[src/rtl/mem_arbiter_pkg.sv]
// mem_arbiter_pkg: shared widths, FSM state encoding and winner IDs for the memory arbiter
package mem_arbiter_pkg;
    localparam int WORD_SIZE = 32;
    localparam int LINE_SIZE = 128;
    typedef enum logic [1:0] {ARB_IDLE, ARB_WAIT, ARB_RESP} arb_state_t;
    typedef enum logic [1:0] {ARB_IR, ARB_DR, ARB_DW} arb_win_t;
endpackage

[src/rtl/mem_req_slot.sv]
// mem_req_slot: one pending-request slot holding a valid flag and a latched payload
// Ports: clk, rst; set (request pulse) with set_val (payload to latch);
//        clr (winner retired); valid / val (slot contents).
module mem_req_slot #(
    parameter int W = 32
) (
    input  logic         clk,
    input  logic         rst,
    input  logic         set,
    input  logic         clr,
    input  logic [W-1:0] set_val,
    output logic         valid,
    output logic [W-1:0] val
);
    // A pulse into an occupied slot is dropped unless the slot is retiring this cycle.
    logic load;
    assign load = set && (!valid || clr);
    always_ff @(posedge clk) begin
        if (rst) begin
            valid <= 1'b0;
            val   <= '0;
        end else begin
            valid <= load || (valid && !clr);
            if (load) val <= set_val;
        end
    end
endmodule

[src/rtl/mem_arbiter.sv]
// mem_arbiter: round-robin I/D arbiter serialising line reads and writebacks onto one memory port
// Ports: clk, rst; I read request (i_read, i_addr) and response (i_res, i_res_data, i_res_addr);
//        D read request (d_read, d_addr) and response (d_res, d_res_data, d_res_addr);
//        D writeback (d_wenable, d_w_data, d_w_addr); memory command (mem_req, mem_we,
//        mem_addr, mem_wdata) and completion (mem_res, mem_res_data).
module mem_arbiter
    import mem_arbiter_pkg::*;
(
    input  logic                 clk,
    input  logic                 rst,
    input  logic                 i_read,
    input  logic [WORD_SIZE-1:0] i_addr,
    output logic                 i_res,
    output logic [LINE_SIZE-1:0] i_res_data,
    output logic [WORD_SIZE-1:0] i_res_addr,
    input  logic                 d_read,
    input  logic [WORD_SIZE-1:0] d_addr,
    output logic                 d_res,
    output logic [LINE_SIZE-1:0] d_res_data,
    output logic [WORD_SIZE-1:0] d_res_addr,
    input  logic                 d_wenable,
    input  logic [LINE_SIZE-1:0] d_w_data,
    input  logic [WORD_SIZE-1:0] d_w_addr,
    output logic                 mem_req,
    output logic                 mem_we,
    output logic [WORD_SIZE-1:0] mem_addr,
    output logic [LINE_SIZE-1:0] mem_wdata,
    input  logic                 mem_res,
    input  logic [LINE_SIZE-1:0] mem_res_data
);
    logic                           ir_v, dr_v, dw_v, last_d, take_d, resp;
    logic [WORD_SIZE-1:0]           ir_a, dr_a;
    logic [WORD_SIZE+LINE_SIZE-1:0] dw_p;
    arb_state_t                     state;
    arb_win_t                       win, nxt;
    assign resp = state == ARB_RESP;
    // D side wins when it alone is asking, or on a tie when I went last.
    assign take_d = (dr_v || dw_v) && !(ir_v && last_d);
    // Writeback precedes a read so a read never overtakes a dirty line.
    assign nxt = take_d ? (dw_v ? ARB_DW : ARB_DR) : ARB_IR;
    mem_req_slot #(.W(WORD_SIZE)) u_ir (
        .clk(clk), .rst(rst), .set(i_read), .clr(resp && win == ARB_IR),
        .set_val(i_addr), .valid(ir_v), .val(ir_a)
    );
    mem_req_slot #(.W(WORD_SIZE)) u_dr (
        .clk(clk), .rst(rst), .set(d_read), .clr(resp && win == ARB_DR),
        .set_val(d_addr), .valid(dr_v), .val(dr_a)
    );
    mem_req_slot #(.W(WORD_SIZE + LINE_SIZE)) u_dw (
        .clk(clk), .rst(rst), .set(d_wenable), .clr(resp && win == ARB_DW),
        .set_val({d_w_addr, d_w_data}), .valid(dw_v), .val(dw_p)
    );
    always_ff @(posedge clk) begin
        if (rst) begin
            state      <= ARB_IDLE;
            win        <= ARB_IR;
            last_d     <= 1'b1;
            i_res      <= 1'b0;
            i_res_data <= '0;
            i_res_addr <= '0;
            d_res      <= 1'b0;
            d_res_data <= '0;
            d_res_addr <= '0;
            mem_req    <= 1'b0;
            mem_we     <= 1'b0;
            mem_addr   <= '0;
            mem_wdata  <= '0;
        end else begin
            i_res   <= 1'b0;
            d_res   <= 1'b0;
            mem_req <= 1'b0;
            case (state)
                ARB_IDLE: if (ir_v || dr_v || dw_v) begin
                    win       <= nxt;
                    last_d    <= take_d;
                    mem_req   <= 1'b1;
                    mem_we    <= nxt == ARB_DW;
                    mem_addr  <= nxt == ARB_DW ? dw_p[WORD_SIZE+LINE_SIZE-1 -: WORD_SIZE] :
                                 nxt == ARB_DR ? dr_a : ir_a;
                    mem_wdata <= nxt == ARB_DW ? dw_p[LINE_SIZE-1:0] : '0;
                    state     <= ARB_WAIT;
                end
                ARB_WAIT: if (mem_res) begin
                    i_res <= win == ARB_IR;
                    d_res <= win == ARB_DR;
                    if (win == ARB_IR) begin
                        i_res_data <= mem_res_data;
                        i_res_addr <= ir_a;
                    end
                    if (win == ARB_DR) begin
                        d_res_data <= mem_res_data;
                        d_res_addr <= dr_a;
                    end
                    state <= ARB_RESP;
                end
                default: state <= ARB_IDLE;
            endcase
        end
    end
endmodule
[config.mk]
export PLATFORM = ihp-sg13g2
export DESIGN_NAME = mem_arbiter
export DESIGN_NICKNAME = d
export VERILOG_FILES = /design/src/rtl/mem_arbiter_pkg.sv /design/src/rtl/mem_req_slot.sv /design/src/rtl/mem_arbiter.sv
export SDC_FILE = /design/constraint.sdc
export NUM_CORES = 1
export LEC_CHECK = 0
export ABC_CLOCK_PERIOD_IN_PS = 1300
export BUFFER_PORTS_ARGS = -buffer_cell sg13g2_buf_2
export CAP_MARGIN = 25
export CORE_UTILIZATION = 40
export CTS_BUF_LIST = sg13g2_buf_4 sg13g2_buf_8 sg13g2_buf_16
export DETAILED_ROUTE_END_ITERATION = 6
export GPL_ROUTABILITY_DRIVEN = 0
export GPL_TIMING_DRIVEN = 0
export HOLD_SLACK_MARGIN = 0.03
export SLEW_MARGIN = 20
export SYNTH_ARGS = -nofsm -noshare
export SYNTH_HDL_FRONTEND = slang
export SYNTH_SLANG_ARGS = --single-unit
[constraint.sdc]
create_clock -name clk -period 1.3 [get_ports clk]
set_input_delay 0.195 -clock clk [delete_from_list [all_inputs] [get_ports clk]]
set_output_delay 0.195 -clock clk [all_outputs]
set_load 0.02 [all_outputs]
==> results list, run 1 <==
* Depth of the worst register-to-register path: 10
- Critical path data required time: 1.51 ns
- After legalization and detailed placement, the total HPWL measured 141.8 mm.
- The finished layout holds roughly 5200 standard cells, fillers aside.
* Max H-tree Level: 4
- Share of the synthesized area in the top cell type: between 50% and 60%
* Yosys top cell by area: dfrbpq_1
- Synth cell count leaders: dfrbpq_1 (715), nand2_1 (706), nor2b_1 (450)
* Number of DRC markers after the initial detailed-route iteration: ~1500
* Hold WC Path Type: primary input to flip-flop
- The final reports fail on max-fanout violations.
- Die area: approximately 0.18 mm^2
* Total global-route track usage: between 10% and 20%
* Largest net degree at the start of global routing: 17
- The final-report hold violation count is 0.
* Unique masters post-synth: 27
* Number of well taps: 0
- The tree built by TritonCTS fans out to 715 sinks.
- Fraction of final layout cells sized beyond drive strength 1: 25.88%
- Top post-synthesis cells by area: dfrbpq_1 (59%), nand2_1 (8.6%), mux2_1 (6.9%)
- Summed over all cells, the static leakage comes to roughly 4.6 uW.
- For this run, the post-layout net count is around 5600.
- Max Buffers Root-to-Sink: 3
* Hold Path Cell Cnt: 3
- Synthesis-stage register bit count: 715
- Worst setup path startpoint: mem_we$_SDFFE_PP0P_
- At the worst endpoint, the arrival time is 1.50 ns.
- Dividing the final minimum period by the clock period gives 99.48%.
* CTS clk-pin slew, worst paths: about 0.030 ns
- Launching element type of the critical path: flip-flop
* Fraction of the mapped netlist area in compound gates: a little under a tenth
- The via count of the first global-routing pass was approximately 29000.
- The first detailed-routing pass ran for 5 iterations.
* Period minus WS final: 1.293 ns
- The number of max-fanout violations in the final report is 1.
* Average detailed-routed wire length per instance: ~34 um
- Num rows: 101
- Dividing total power by cell area gives a power density of between 600 and 700 mW/mm^2.
- Antenna violations before repair: 1
- The worst pin sits at a relative slew slack of around 86%.
- The cell area that synthesis handed to floorplanning was approximately 0.06 mm^2.
* Die height: approximately 420 um
- The worst setup path is captured at a flip-flop.
- Number of antenna diodes: 0
* Dominant cell by count in the synthesized netlist: dfrbpq_1
* Average footprint of a synthesized cell: 19.28 um^2
- Multiplexer cells account for around 7% of the synthesized area.
* Total wire length: ~170 mm
* Post-synthesis sequential area ratio: between 50% and 60%
- The startpoint identified for the worst hold timing path is d_w_data[77].
- Setup Crit Path Kind: flip-flop to flip-flop
- Cell count after placement: ~4900
- The most used flip-flop cell after synthesis is dfrbpq_1.
- After Yosys synthesis, and, or, nand and nor cells account for 17.70% of the synthesized area.
- Static timing analysis puts the maximum clock frequency at a little under 800 MHz.
- Die width: about 420 um
- Area share of xor/xnor cells in the synthesized design: 0%
- The final route contains roughly 28000 vias.
- # DRC: 0
* Number of max-slew violations in the final report: 0
- Wire length of the first global-routing pass: 243.6 mm
- After routing the design area is between 0.08 and 0.09 mm^2.
- Global routing finished with a remaining overflow of 0.
- The clock reaches the later pin of the worst-skew pair after between 0.3 and 0.4 ns.
* RSZ-0062 raised after global routing: true
- For this run, the share of the core covered by cells in the final layout is between 50% and 60%.
- The core region is about 0.15 mm^2.
* Clock root buffer: buf_16
- Largest clock skew in the final design: 0.01144 ns
- After detailed routing, the number of vias per cell comes to ~5.3.
* Slew @ Worst Pin: between 0.3 and 0.4 ns
* Max FO, Critical Path: 8
- Detail Route Antenna Nets: 0
* Setup violations, final: 0
- Number of synthesis warnings: 1
* Inserted Clock Buffers: between 100 and 150
- Syn-to-layout area delta: 40.64%
- The run finished, with violations left.
- The initial utilization of the core area, before any placement, comes to approximately two fifths.
* Boundary pin count: around 840
- Synthesis handed over a netlist of roughly 3100 instances.
- Worst flop-to-flop path startpoint: mem_we$_SDFFE_PP0P_
- Standard cell area after detailed placement: 0.07441 mm^2
- VDD sags by at most 23150 uV.
- Hold timing on the final database bottoms out at a slack of approximately 0.11 ns.
- Total of max-cap violations: 0
* Fin Setup TNS: 0 ns
- CTS tree: done
* Main combinational cell family by area after synthesis: simple AND/OR/NAND/NOR gates
- Input/output buffers: 840
[where the power goes]
part,internal [uW],switching [uW]
Combinational,2870,2730
Sequential,30900,341
Clock,12700,6780
[layer usage]
layer	vias up	GRT usage, %	routed length (um)
Metal2	12880	27.58	86770
Metal4	2	0.3948	4532
Metal1	14390	-	-
Metal3	548	21.29	83640
Metal5	-	0	13
[layout make-up]
class                      count  area, um^2
inverter                       5       27.22
tie                          715        5189
multi-input combinational   2119       20330
clock buffer                 114        5171
fill                        7763       63350
buffer                       260        4552
sequential                   715       35040
timing repair buffer        1280       13860
[cell families after synthesis]
logic type | count (synthesis)
AOI/OAI and AO/OA | 583
and+or+nand+nor | 1310
muxes | 226
other | 1
buffers and inverters | 269
DFF | 715
[worst paths after layout]
kind | end | slack, ns
hold reg to reg | d_res_addr[24]$_SDFFE_PP0P_ | 0.29
setup reg to reg | i_res_data[58]$_SDFFE_PP0P_ | 0.007
hold / removal | u_dw.val[77]$_SDFFE_PP0P_ | 0.11
setup / recovery | i_res_data[58]$_SDFFE_PP0P_ | 0.007
[placed cells by master (no fill, tap or decap), drive strengths merged]
cell / instances
nand4: 1
nand2b: 4
o21ai: 66
nand3: 2
nor2b: 450
inv: 5
and3: 2
or2: 4
buf: 1505
nand2: 706
a21oi: 357
a22oi: 159
a21o: 1
mux2: 226
dfrbpq: 715
and2: 3
nand3b: 1
nor2: 136
nor3: 1
dlygate4sd3: 149
tiehi: 715
[worst max-delay path: stages, from the launching register on]
cell      delay [ns]
dfrbpq_2        0.20
or2_1           0.11
buf_2           0.09
nor2_2          0.07
buf_8           0.09
buf_8           0.09
buf_16          0.09
buf_8           0.08
buf_2           0.12
nand2_1         0.10
a21oi_1         0.11
[timing repair]
action,CTS,global route
endpoints found under the hold margin,274,3
gates resized for setup,221,84
hold buffers,146,3
setup endpoints to repair,490,559
pin swaps,13,17
setup buffers,24,24
[per-stage QoR]
stage	power, uW	setup WS [ns]
after CTS	56180	0.001034
final	56370	0.006740
after detailed placement	36230	-0.7417
after global routing	57670	-0.08197
after floorplan	34290	0.2057
after global placement	35900	0.001041
[flip-flops by register name, summed over array words and instances, names as in the netlist, 2 cells and up]
name and flops:
state 2, i_res_addr 32, u_ir.val 32, d_res_data 128, u_dr.val 32, d_res_addr 32, u_dw.val 160, mem_addr 32
i_res_data 128, mem_wdata 128
Power figures use the tool's default switching activity.
==> inputs of run 2 (changes only) <==
CORE_UTILIZATION = 54   (was 40)
PLACE_DENSITY = 0.82   (was unset)
RECOVER_POWER = 100   (was unset)
==> run 2 against run 1 <==
  * The flow finishes with violations (max-fanout violations, negative setup slack)
  * Clock skew up 0.012 ns
  * Worst setup slack got worse by 0.26 ns
  * Utilization grew 27 points
  * Sequential share of layout area down 3.5 points
  * Hold slack improved by 0.0093 ns
  * Critical endpoint is now d_res_data[22]$_SDFFE_PP0P_
  * Largest power group unchanged
==> results list, run 2 (same netlist as run 1, synthesis figures left out) <==
* Largest stage delay on the critical path: roughly 0.38 ns
* Layout Cell Area excl Fill: slightly above 0.09 mm^2
- Largest net degree at the start of global routing: 17
* TritonRoute pass-1 iters: 5
- CTS clk-pin slew, worst paths: about 0.03 ns
- Maximum resistive drop on vdd: between 8000 and 9000 uV
* Num rows: a little under 90
* Die area: 0.1354 mm^2
* Most common cell after layout, fill and taps aside: tiehi
- The count of nets left with antenna violations once routing finished came out at 0.
* Dominant cell type by count on the critical path: buf_4
* Die width: roughly 370 um
* CTS tree: done
- Critical-path top delay cell: dlygate4sd3_1
- Crit share post-route: 119.1%
- No sink is reached through more buffers than the 3 on the longest clock path.
- After legalization and detailed placement, the total HPWL measured ~140 mm.
* Number of vias in the routed layout: around 36000
* Max FO, Critical Path: 8
- Via count of the first global-routing pass: 29770
* Die height: around 370 um
* Period minus WS final: ~1.5 ns
* Launching element type of the critical path: primary input
- Register with the most flip-flops: u_dw.val
- Data on the critical path is required at its endpoint by 1.49 ns.
- For this configuration, the core starts out at a cell density of between 50% and 60%.
* Highest-count cells in the layout ignoring fill and taps: tiehi (715), dfrbpq_1 (707), buf_2 (630)
* Inserted Clock Buffers: 107
- Insertion delay to the later sink of the worst-skew pair: 0.36 ns
- After filler insertion, the fill cell instance count of the layout stands at 3079.
- Worst setup margin: -0.2487 ns
- Dividing total power by cell area gives a power density of ~640 mW/mm^2.
- Setup Crit Path Kind: primary input to flip-flop
- In the final layout, the multi-input gates occupy between 0.02 and 0.025 mm^2.
* Number of max-fanout violations in the final report: 1
- Input/output buffers: 840
- Buffering stage count on the worst path with inverters included: 9
* Total of max-cap violations: 0
- The final count of pins violating max slew came to 0.
- The worst setup path is captured at a flip-flop.
* Largest clock skew in the final design: 0.02371 ns
- The number of antenna violations at the first check in global routing came to 0.
* Core region area: about 0.11 mm^2
* Max H-tree Level: 4
- The first global-routing pass estimated roughly 260 mm of wire.
- # DRC: 0
- In this run, the number of DRC markers left after iteration 0 of detailed routing was about 3600.
- Standard cell area after detailed placement: about 0.074 mm^2
- The tightest hold path in the finished design has a slack of between 0.1 and 0.15 ns.
- Routed via count divided by cell count: around 6.5
- On the critical path the largest part of the delay comes from buffers and inverters.
- After global routing the overflow that remains totals 0.
* Number of well taps: 0
- RSZ-0062 raised after global routing: true
* Critical Path, Cell by Cell: buf_2 -> dlygate4sd3_1 -> nand3b_1 -> buf_4 -> or2_1 -> buf_8 -> buf_8 -> buf_16 -> buf_1 -> buf_4 -> buf_4 -> nand2_1 -> a21oi_1
- The final-report hold violation count is 0.
* Hold WC Path Type: primary input to flip-flop
- The cell sitting at the root of the clock tree is a buf_16.
- Max reg flops: 160
- After detailed routing, the average wire length per cell comes to roughly 43 um.
- Of the cells placed in the final design, the portion with a size suffix greater than 1 is between 20% and 30%.
- Number of antenna diodes: 0
- Slew @ Worst Pin: around 0.35 ns
* Total global-route track usage: ~17%
- Data arrival time of the critical path: between 1.5 and 2 ns
- Prior to clock tree synthesis, the placed netlist has a worst setup slack of -0.7136 ns.
- Compared with the post-synthesis result, the final layout area differs by 53.41%.
* Failing checks: max-fanout violations, negative setup slack
- # nets final: 5786
- Sequential cell area: between 0.03 and 0.04 mm^2
- Summed over all layers, the routed wires come to around 230 mm.
- Remaining max-slew budget at the tightest pin: between 80% and 90%
* Setup violations, final: 312
- The flow ran to the end, but the final reports show violations.
- about 840 I/O pins were placed.
- For this design the static power due to leakage is between 2 and 2.5 uW.
* Clock sink count: 715
* Maximum operating frequency: 645.7 MHz
- After layout, the design draws a total of between 50000 and 60000 uW.
==> run 2: cell count changes in the layout (fill, tap and decap cells not counted), sizes merged <==
cell	change
buf	+73
dlygate4sd3	+152
==> run 2: area by class of cell <==
type / count / area share (%)
flip-flops and latches: 715 / 38.17
multi-input cells: 2119 / 23.78
repair buffers: 1512 / 21.16
tie cells: 715 / 5.652
clock buffers: 114 / 5.632
plain buffers: 253 / 5.577
inverters: 5 / 0.02964
==> run 2: final timing paths <==
check	start	endpoint	slack [ns]	cells after the start
worst max-delay path	mem_res	d_res_data[22]$_SDFFE_PP0P_	-0.25	13
worst min-delay path	d_w_data[30]	u_dw.val[30]$_SDFFE_PP0P_	0.12	3
worst max register to register	mem_we$_SDFFE_PP0P_	d_res_data[22]$_SDFFE_PP0P_	-0.21	11
worst min register to register	i_res_data[62]$_SDFFE_PP0P_	i_res_data[62]$_SDFFE_PP0P_	0.30	2
==> run 2: repair_timing <==
action                                  CTS  global route
setup buffers                             6           123
endpoints found under the setup margin  567           627
hold buffers                            131           170
pin swaps                                11           207
resized for setup                       189           745
endpoints found under the hold margin   258           172
==> run 2: metal layers <==
layer | vias up | routed length, um | global-route usage [%]
Metal5 | - | 2852 | 0.4255
Metal1 | 14830 | - | -
Metal2 | 16950 | 102900 | 40.79
Metal4 | 225 | 36510 | 2.219
Metal3 | 3539 | 89960 | 25.49
==> run 2: stage by stage <==
step / instances / utilization [%] / TNS, ns
after floorplan: 3818 / - / 0
after global placement: 4658 / 66.41 / 0
after detailed placement: 4901 / 68.02 / -214.55
after CTS: 5152 / 75.55 / 0
after global routing: 5433 / 83.93 / -26.71
final: 5433 / 83.93 / -18.40
==> run 2: where the power goes <==
group	switching, uW	total [uW]	internal, uW
clock	7190	19900	12700
combinational	3440	7180	3740
sequential	433	31400	30900
total	11100	58500	47400
==> run 2: worst min-delay path: cells and delay by family <==
kind | cells | cell delay [ns]
simple gates | 1 | 0.06
buf+inv | 1 | 0.06
mux | 1 | 0.10
